### src/rtl/aftab_serial_sign_restore.sv
// Bit-serial sign restoration for the AFTAB multiplier/divider result path.
// Turns unsigned quotient/remainder magnitudes into two's-complement words, one bit per clock.
module aftab_serial_sign_restore #(
    parameter int size = 33
) (
    input  logic            clk,
    input  logic            rst,
    input  logic            start,
    input  logic            negQ,
    input  logic            negR,
    input  logic [size-1:0] quotientIn,
    input  logic [size-1:0] remainderIn,
    output logic            busy,
    output logic            done,
    output logic [size-1:0] quotientOut,
    output logic [size-1:0] remainderOut,
    output logic            overflow
);

    localparam int CW = (size > 1) ? $clog2(size) : 1;

    typedef enum logic [1:0] {
        IDLE  = 2'd0,
        SHIFT = 2'd1,
        DONE  = 2'd2
    } state_t;

    state_t          r_state;
    state_t          w_nextState;
    logic [size-1:0] r_sq;
    logic [size-1:0] r_sr;
    logic            r_negQ;
    logic            r_negR;
    logic            r_seenQ;
    logic            r_seenR;
    logic [CW-1:0]   r_count;
    logic            r_pendOvf;

    logic            w_oQ;
    logic            w_oR;
    logic [size-1:0] w_sqNext;
    logic [size-1:0] w_srNext;
    logic            w_lastBit;
    logic            w_capOvf;

    // A positive result must fit below 2^(size-1); a negative one may reach exactly -2^(size-1).
    function automatic logic ovf(input logic [size-1:0] m, input logic n);
        return m[size-1] & (~n | (|m[size-2:0]));
    endfunction

    assign w_oQ      = r_negQ ? (r_sq[0] ^ r_seenQ) : r_sq[0];
    assign w_oR      = r_negR ? (r_sr[0] ^ r_seenR) : r_sr[0];
    assign w_sqNext  = {w_oQ, r_sq[size-1:1]};
    assign w_srNext  = {w_oR, r_sr[size-1:1]};
    assign w_lastBit = (r_count == CW'(size - 1));
    assign w_capOvf  = ovf(quotientIn, negQ) | ovf(remainderIn, negR);

    always_ff @(posedge clk or posedge rst) begin
        if (rst) begin
            r_state <= IDLE;
        end else begin
            r_state <= w_nextState;
        end
    end

    always_comb begin
        w_nextState = r_state;
        busy        = 1'b0;
        done        = 1'b0;
        case (r_state)
            IDLE: begin
                if (start) begin
                    w_nextState = SHIFT;
                end
            end
            SHIFT: begin
                busy = 1'b1;
                if (w_lastBit) begin
                    w_nextState = DONE;
                end
            end
            DONE: begin
                busy        = 1'b1;
                done        = 1'b1;
                w_nextState = IDLE;
            end
            default: w_nextState = IDLE;
        endcase
    end

    // Results are published from the final shifted value so they land on the same edge as the last bit.
    always_ff @(posedge clk or posedge rst) begin
        if (rst) begin
            r_sq         <= '0;
            r_sr         <= '0;
            r_negQ       <= 1'b0;
            r_negR       <= 1'b0;
            r_seenQ      <= 1'b0;
            r_seenR      <= 1'b0;
            r_count      <= '0;
            r_pendOvf    <= 1'b0;
            quotientOut  <= '0;
            remainderOut <= '0;
            overflow     <= 1'b0;
        end else begin
            case (r_state)
                IDLE: begin
                    if (start) begin
                        r_sq      <= quotientIn;
                        r_sr      <= remainderIn;
                        r_negQ    <= negQ;
                        r_negR    <= negR;
                        r_seenQ   <= 1'b0;
                        r_seenR   <= 1'b0;
                        r_count   <= '0;
                        r_pendOvf <= w_capOvf;
                    end
                end
                SHIFT: begin
                    r_sq    <= w_sqNext;
                    r_sr    <= w_srNext;
                    r_seenQ <= r_seenQ | r_sq[0];
                    r_seenR <= r_seenR | r_sr[0];
                    r_count <= r_count + CW'(1);
                    if (w_lastBit) begin
                        quotientOut  <= w_sqNext;
                        remainderOut <= w_srNext;
                        overflow     <= r_pendOvf;
                    end
                end
                default: begin
                end
            endcase
        end
    end

endmodule

### config.mk
export PLATFORM = asap7
export DESIGN_NAME = aftab_serial_sign_restore
export DESIGN_NICKNAME = d
export VERILOG_FILES = /design/src/rtl/aftab_serial_sign_restore.sv
export SDC_FILE = /design/constraint.sdc
export NUM_CORES = 1
export LEC_CHECK = 0
export ABC_AREA = 1
export BUFFER_PORTS_ARGS = -buffer_cell BUFx2_ASAP7_75t_R
export CAP_MARGIN = 10
export CORE_MARGIN = 1.5
export CORE_UTILIZATION = 61
export CORNER = BC
export DETAILED_ROUTE_END_ITERATION = 8
export GPL_ROUTABILITY_DRIVEN = 1
export PLACE_DENSITY = 0.91
export SYNTH_ARGS = -nofsm -noshare
export SYNTH_HDL_FRONTEND = slang
export SYNTH_SLANG_ARGS = --single-unit
export TNS_END_PERCENT = 5
### constraint.sdc
# times in ps, capacitances in fF
create_clock -name clk -period 542 [get_ports clk]
set_clock_uncertainty 5 [all_clocks]
set_input_delay 54.2 -clock clk [delete_from_list [all_inputs] [get_ports clk]]
set_output_delay 54.2 -clock clk [all_outputs]
set_load 10 [all_outputs]
==> results of run 1 <==
[per-layer routing]
metal  global-route usage [%]  vias up  routed length, um
M1                          -     2720                  -
M2                       21.7     3836                671
M3                       19.9      590               1070
M4                       3.00      106                260
M5                       3.87        0                102
M6                          0        0                  0
M7                          0        -                  0
[critical path, stage by stage, from the launching register on]
cell	delay (ps)
DFFASRHQNx1_ASAP7_75t_R	50
NOR2x2_ASAP7_75t_R	53
INVx4_ASAP7_75t_R	56
NOR2x2_ASAP7_75t_R	73
BUFx6f_ASAP7_75t_R	49
NAND2x1_ASAP7_75t_R	19
OAI21x1_ASAP7_75t_R	11
[where the power goes]
part | switching, mW | internal (mW)
clock | 0.158 | 0.289
sequential | 0.164 | 0.641
combinational | 0.588 | 0.307
[cells by family (layout without fill, tap and decap cells)]
group / Yosys count / count (layout) / share of synthesized area (%)
compound gates: 225 / 225 / 25.6
buf+inv: 206 / 370 / 9.99
flops: 146 / 146 / 52.9
simple gates: 133 / 133 / 11.5
other cells: 1 / 146 / 0.0418
[sequential cells by signal, summed over array words and instances, names as in the netlist]
name / count
r_count: 6
r_negR: 1
r_seenR: 1
remainderOut: 33
r_pendOvf: 1
r_negQ: 1
quotientOut: 33
overflow: 1
r_seenQ: 1
r_state: 2
r_sq: 33
r_sr: 33
[path summary, 6_finish.rpt]
kind	endpoint	cells after the start
hold / removal	r_sr[9]	3
setup reg to reg	quotientOut[6]	6
hold reg to reg	quotientOut[18]	1
min in group asynchronous	quotientOut[21]	2
max in group asynchronous	r_sr[19]	4
setup / recovery	quotientOut[6]	6
[layout by cell type, fill, tap and decap left out, drive strengths merged]
| cell | Yosys | layout |
|---|---|---|
| AND3 | 4 | 4 |
| OAI21 | 71 | 71 |
| OR5 | 1 | 1 |
| AOI22 | 17 | 17 |
| AOI21 | 51 | 51 |
| INV | 169 | 173 |
| AO21 | 13 | 13 |
| BUF | 37 | 197 |
| OA21 | 23 | 23 |
| OR4 | 3 | 3 |
| OAI22 | 25 | 25 |
| TIEHI | 1 | 146 |
| DFFASRHQN | 146 | 146 |
| AO32 | 23 | 23 |
| NAND3 | 2 | 2 |
| AND4 | 3 | 3 |
| OR2 | 1 | 1 |
| NOR2 | 33 | 33 |
| NAND2 | 81 | 81 |
| OR3 | 1 | 1 |
| AO22 | 2 | 2 |
| AND2 | 4 | 4 |
[area by class of cell]
class / instances / area share, %
Timing Repair Buffer: 169 / 9.97
Multi-Input combinational cell: 358 / 29.9
Sequential cell: 146 / 42.7
Clock buffer: 28 / 4.31
Tie cell: 146 / 4.93
Clock inverter: 4 / 0.259
Inverter: 169 / 5.77
Tap cell: 96 / 2.16
[metrics by stage]
stage | std cells | total power, mW
6_report | 1116 | 2.15
5_1_grt | 1116 | 2.21
4_1_cts | 1096 | 2.15
3_5_place_dp | 1063 | 1.70
3_3_place_gp | 1063 | 1.69
2_1_floorplan | 856 | 1.54
==> run summary, run 1 <==
========================================================================================================
Setup violation total in the final timing report ..........................................            0
Worst min-delay path startpoint ........................................................... remainderIn[9]
Portion of synthesized cell area occupied by the leading cell type ........................        52.9%
Final antenna diode count .................................................................            0
CTS Buf Count .............................................................................           17
Sequential cell area fraction in the yosys report .........................................        52.9%
Remaining antenna violation count after routing ...........................................            0
Drt drc ...................................................................................            0
Detailed-route via count ..................................................................        7,252
Cell area after placement .................................................................      122 um2
Final routed wirelength across all metal layers ...........................................      2100 um
Post-cts gate resize count ................................................................            0
Placeable core region .....................................................................      169 um2
Worst hold slack after final layout .......................................................      1.61 ps
Run status ................................................................................ finished, final reports clean
Setup TNS Final ...........................................................................         0 ps
Commonest register cell after synthesis ................................................... DFFASRHQNx1_ASAP7_75t_R
Initial core utilization ..................................................................        61.8%
Setup bufs post-CTS .......................................................................            0
CTS sink count ............................................................................          146
WL/cell ...................................................................................      1.88 um
Via count of the first global-routing pass ................................................        6,726
Final design utilization ..................................................................        76.6%
Worst Path Arrival ........................................................................       407 ps
Maximum clock frequency ...................................................................     2.80 GHz
CP Data Required Time .....................................................................       591 ps
Multi-input gate area in the final layout .................................................     38.8 um2
Slew Limit Headroom .......................................................................        49.7%
Growth of design area from synthesis to finish ............................................        23.9%
Pre-CTS setup slack .......................................................................       199 ps
Most common cell in the netlist ........................................................... INVx1_ASAP7_75t_R
Max cap viols .............................................................................            0
Unique masters post-synth .................................................................           28
Number of synthesis warnings ..............................................................            1
Hold violation total from the final report ................................................            0
Clock Root Buffer ......................................................................... BUFx4_ASAP7_75t_R
Total standard cell area after synthesis ..................................................      105 um2
Setup Crit Path Kind ...................................................................... flip-flop to flip-flop
Reg-to-reg critical path startpoint .......................................................   r_state[0]
Time the final worst path needs with I/O delays and setup .................................       357 ps
Unrepaired setup endpoints after global routing ...........................................           no
Power density over the cells .............................................................. 16,600 nW/um2
Final WS setup ............................................................................       185 ps
PortBufs ..................................................................................          139
Final worst-path cycle share ..............................................................        65.9%
Max FO, Critical Path .....................................................................           36
Asr flop ratio synth ......................................................................         100%
Maximum clock path buffer count ...........................................................            2
CTS tree ..................................................................................         done
Non-Filler Cell Area, Final ...............................................................      130 um2
Via count normalized by instance count ....................................................         6.50
Average footprint of a synthesized cell ...................................................    0.147 um2
First drt pass iteration count ............................................................            4
Post-detail-place hpwl ....................................................................      1520 um
Worst Tran Pin Value ......................................................................       161 ps
Startpoint of the most critical setup path ................................................   r_state[0]
Top cells by count, synth ................................................................. INVx1_ASAP7_75t_R, DFFASRHQNx1_ASAP7_75t_R, NAND2x1_ASAP7_75t_R
Count of H-tree levels built during CTS ...................................................            4
Die extent in x ...........................................................................      16.1 um
Full die area .............................................................................      259 um2
Post-CTS clock slew at the launch and capture registers of the worst setup and hold paths .        12 ps
Synth area leaders ........................................................................ DFFASRHQNx1_ASAP7_75t_R, OAI21x1_ASAP7_75t_R, INVx1_ASAP7_75t_R, NAND2x1_ASAP7_75t_R, AOI21x1_ASAP7_75t_R
Grt total ovfl ............................................................................            0
Insertion delay of the later-clocked pin in the worst-skew pair ...........................        62 ps
Number of hold buffers added after cts ....................................................            1
Maximum number of pins on one net before global-route repair ..............................           85
Last weighted congestion value of the routability-driven placer ...........................        0.571
Vertical extent of the die ................................................................      16.1 um
Area leader, netlist ...................................................................... DFFASRHQNx1_ASAP7_75t_R
Max IR drop VDD ...........................................................................      4.70 mV
Number of I/O pins ........................................................................          140
#FFs+latches synth ........................................................................          146
Layout Nets ...............................................................................        1,078
Final count of pins violating max slew ....................................................            0
Overall routing resource usage ............................................................        9.88%
Flip-flop and latch area ..................................................................     55.3 um2
Worst hold-check path type ................................................................ primary input to flip-flop
Gate count after technology mapping .......................................................          711
Leak pwr ..................................................................................      59.0 nW
Kind of capture point of the worst setup path .............................................    flip-flop
First-pass GRT wire length ................................................................      3340 um
# fillers .................................................................................          767
Count of standard-cell rows ...............................................................           48
Share of cells above drive strength 1 .....................................................        22.9%
Element type at the critical path start ...................................................    flip-flop
Initial drt markers .......................................................................          189
Setup slack of the worst register-to-register path ........................................       185 ps
========================================================================================================
Power figures use the tool's default switching activity.
==> run 2, diff against run 1 <==
Settings changed: ABC_AREA 1 to 0, CORE_UTILIZATION 61 to 57, PLACE_DENSITY 0.91 to 0.86.
Clock period 542 ps to 340 ps, I/O delays scaled along.
==> run summary, run 2 <==
========================================================================================================
Run status ................................................................................ finished, violations left
Violated checks ........................................................................... negative hold slack
Full die area .............................................................................      283 um2   +9.4%
Hold violation total from the final report ................................................            1   +1
Final routed wirelength across all metal layers ...........................................      2380 um   +13%
Max cap viols .............................................................................            0   unchanged
Post-detail-place hpwl ....................................................................      1650 um   +8.7%
Synth area leaders ........................................................................ DFFASRHQNx1_ASAP7_75t_R, OA21x2_ASAP7_75t_R, AO21x1_ASAP7_75t_R, NOR2x1_ASAP7_75t_R, INVx1_ASAP7_75t_R
Setup slack of the worst register-to-register path ........................................       104 ps   -81 ps
Max FO, Critical Path .....................................................................           69   +92%
Element type at the critical path start ...................................................    flip-flop
Time the final worst path needs with I/O delays and setup .................................       297 ps
Initial drt markers .......................................................................          243   +29%
Flip-flop and latch area ..................................................................     55.3 um2   unchanged
First-pass GRT wire length ................................................................      3810 um   +14%
Multi-input gate area in the final layout .................................................     43.2 um2   +11%
Layout Nets ...............................................................................        1,146   +6.3%
Top cells by count, synth ................................................................. DFFASRHQNx1_ASAP7_75t_R, INVx1_ASAP7_75t_R, AO21x1_ASAP7_75t_R
WL M4 .....................................................................................       337 um   +30%
Leak pwr ..................................................................................      62.5 nW   +6.1%
CTS tree ..................................................................................         done
Worst hold-check path type ................................................................ primary input to asynchronous set/reset pin
Number of cells in the finished layout apart from fillers .................................        1,186   +6.3%
Highest-count cells in the layout ignoring fill and taps .................................. BUFx2_ASAP7_75t_R, DFFASRHQNx1_ASAP7_75t_R, TIEHIx1_ASAP7_75t_R
Final worst-path cycle share ..............................................................        87.4%
CP Data Required Time .....................................................................       301 ps   -290 ps
Setup violation total in the final timing report ..........................................            0   unchanged
Maximum number of pins on one net before global-route repair ..............................           83   -2.4%
Vertical extent of the die ................................................................      16.8 um   +4.6%
Worst Tran Pin Value ......................................................................       180 ps   +18.5 ps
Drt drc ...................................................................................            0   unchanged
Worst hold slack after final layout .......................................................    -0.420 ps   -2.02 ps
Asr flop ratio synth ......................................................................         100%   unchanged
Power density over the cells .............................................................. 31,200 nW/um2   +89%
Insertion delay of the later-clocked pin in the worst-skew pair ...........................        63 ps   about the same
CTS Buf Count .............................................................................           17   unchanged
Maximum clock path buffer count ...........................................................            2   unchanged
Max IR drop VDD ...........................................................................      8.47 mV   +80%
Placeable core region .....................................................................      187 um2   +10%
Final antenna diode count .................................................................            0   unchanged
Setup TNS Final ...........................................................................         0 ps   unchanged
Via count normalized by instance count ....................................................         6.98   +7.4%
Detail Route M3 WL ........................................................................      1140 um   +6.7%
Final count of pins violating max slew ....................................................            0   unchanged
Number of I/O pins ........................................................................          140   unchanged
Maximum clock frequency ...................................................................     3.36 GHz
Initial core utilization ..................................................................        58.5%   -3.3 points
Average footprint of a synthesized cell ...................................................    0.135 um2   -8.1%
Growth of design area from synthesis to finish ............................................        21.1%
Commonest register cell after synthesis ................................................... DFFASRHQNx1_ASAP7_75t_R
Kind of capture point of the worst setup path ............................................. primary output
Total placed cells including tap cells ....................................................        1,147   +7.9%
Last weighted congestion value of the routability-driven placer ...........................        0.553   -3.1%
Total standard cell area after synthesis ..................................................      109 um2   +4.3%
Gate count after technology mapping .......................................................          807   +14%
#FFs+latches synth ........................................................................          146   unchanged
First drt pass iteration count ............................................................            4   unchanged
Portion of synthesized cell area occupied by the leading cell type ........................        50.7%   -2.2 points
Share of cells above drive strength 1 .....................................................        31.8%   +8.8 points
Detailed-route via count ..................................................................        8,278   +14%
WL M2 .....................................................................................       818 um   +22%
Count of standard-cell rows ...............................................................           50   +4.2%
# fillers .................................................................................          985   +28%
Slew Limit Headroom .......................................................................        43.9%   -5.8 points
PortBufs ..................................................................................          139   unchanged
Setup Crit Path Kind ...................................................................... flip-flop to primary output
Clock Root Buffer ......................................................................... BUFx4_ASAP7_75t_R
Count of H-tree levels built during CTS ...................................................            4   unchanged
Unrepaired setup endpoints after global routing ...........................................           no
Highest signal layer in the routed design .................................................           M5
Unique masters post-synth .................................................................           26   -7.1%
Most common cell in the netlist ........................................................... DFFASRHQNx1_ASAP7_75t_R
Overall routing resource usage ............................................................        10.3%   +0.40 points
Via count of the first global-routing pass ................................................        7,609   +13%
Die extent in x ...........................................................................      16.8 um   +4.6%
Most frequent standard cell in the layout excluding fill and tap cells .................... BUFx2_ASAP7_75t_R
WL/cell ...................................................................................      2.01 um   +6.5%
Worst Path Arrival ........................................................................       258 ps   -149 ps
Area leader, netlist ...................................................................... DFFASRHQNx1_ASAP7_75t_R
Post-CTS clock slew at the launch and capture registers of the worst setup and hold paths .        11 ps   -2 ps
Grt total ovfl ............................................................................            0   unchanged
Remaining antenna violation count after routing ...........................................            0   unchanged
Sequential cell area fraction in the yosys report .........................................        50.7%   -2.2 points
Number of synthesis warnings ..............................................................            1   unchanged
CTS sink count ............................................................................          146   unchanged
========================================================================================================
==> run 2: area by class of cell <==
class                      instances  area share (%)
tie                              146            4.83
sequential                       146            41.9
timing repair buffer             162            9.22
clock buffer                      30            4.35
inverter                         144            4.81
tap                              100            2.21
multi-input combinational        458            32.7
==> run 2: critical path, cell delays in order (launching register included) <==
cell                     delay (ps)
DFFASRHQNx1_ASAP7_75t_R          56
INVx2_ASAP7_75t_R                17
AND2x2_ASAP7_75t_R               23
BUFx6f_ASAP7_75t_R               34
OR2x2_ASAP7_75t_R                27
BUFx2_ASAP7_75t_R                26
==> run 2: worst paths after layout <==
check | cells past startpoint | startpoint | end
worst max-delay path | 5 | r_state[0] | busy
worst min-delay path | 3 | rst | quotientOut[24]
worst max register to register | 5 | r_count[1] | quotientOut[32]
worst min register to register | 1 | r_count[5] | r_count[5]
max in group asynchronous | 4 | rst | remainderOut[27]
min in group clk | 4 | remainderIn[11] | r_sr[11]
==> run 2: repair_timing <==
| action | CTS | global route |
|---|---|---|
| resized for setup | 0 | 0 |
| hold buffers | 9 | 0 |
| setup buffers | 0 | 0 |
| hold endpoints to repair | 6 | 0 |
==> run 2: metal layers <==
layer	up-vias	track usage, %
M1	3022	-
M2	4417	24.5
M3	752	20.2
M4	87	3.12
M5	0	2.61
M6	0	0
M7	-	0
==> run 2: logic make-up after synthesis <==
kind of cell / share of synthesized area, %
other: 0.0401
XOR/XNOR: 0.588
AO/OA/AOI/OAI: 24.1
AND/OR/NAND/NOR: 14.8
flip-flops: 50.7
buffers and inverters: 9.73
==> run 2: power breakdown <==
part / internal [mW] / total, mW / leakage [nW] / switching [mW]
combinational: 0.905 / 2.13 / 39.9 / 1.22
sequential: 1.11 / 1.30 / 17.2 / 0.184
clock: 0.465 / 0.704 / 5.39 / 0.239
==> run 2: per-stage QoR <==
stage               setup WS (ps)  area [um2]  util, %  power [mW]  hold WS (ps)
finish                       42.8         132     70.8        4.13        -0.420
global route                 37.6         132     70.8        4.25          2.22
global placement              112         126     67.4        3.40          40.4
detailed placement            108         126     67.4        3.42          40.6
CTS                          48.0         132     70.8        4.13          3.38
floorplan                    27.9         115        -        3.14          33.9
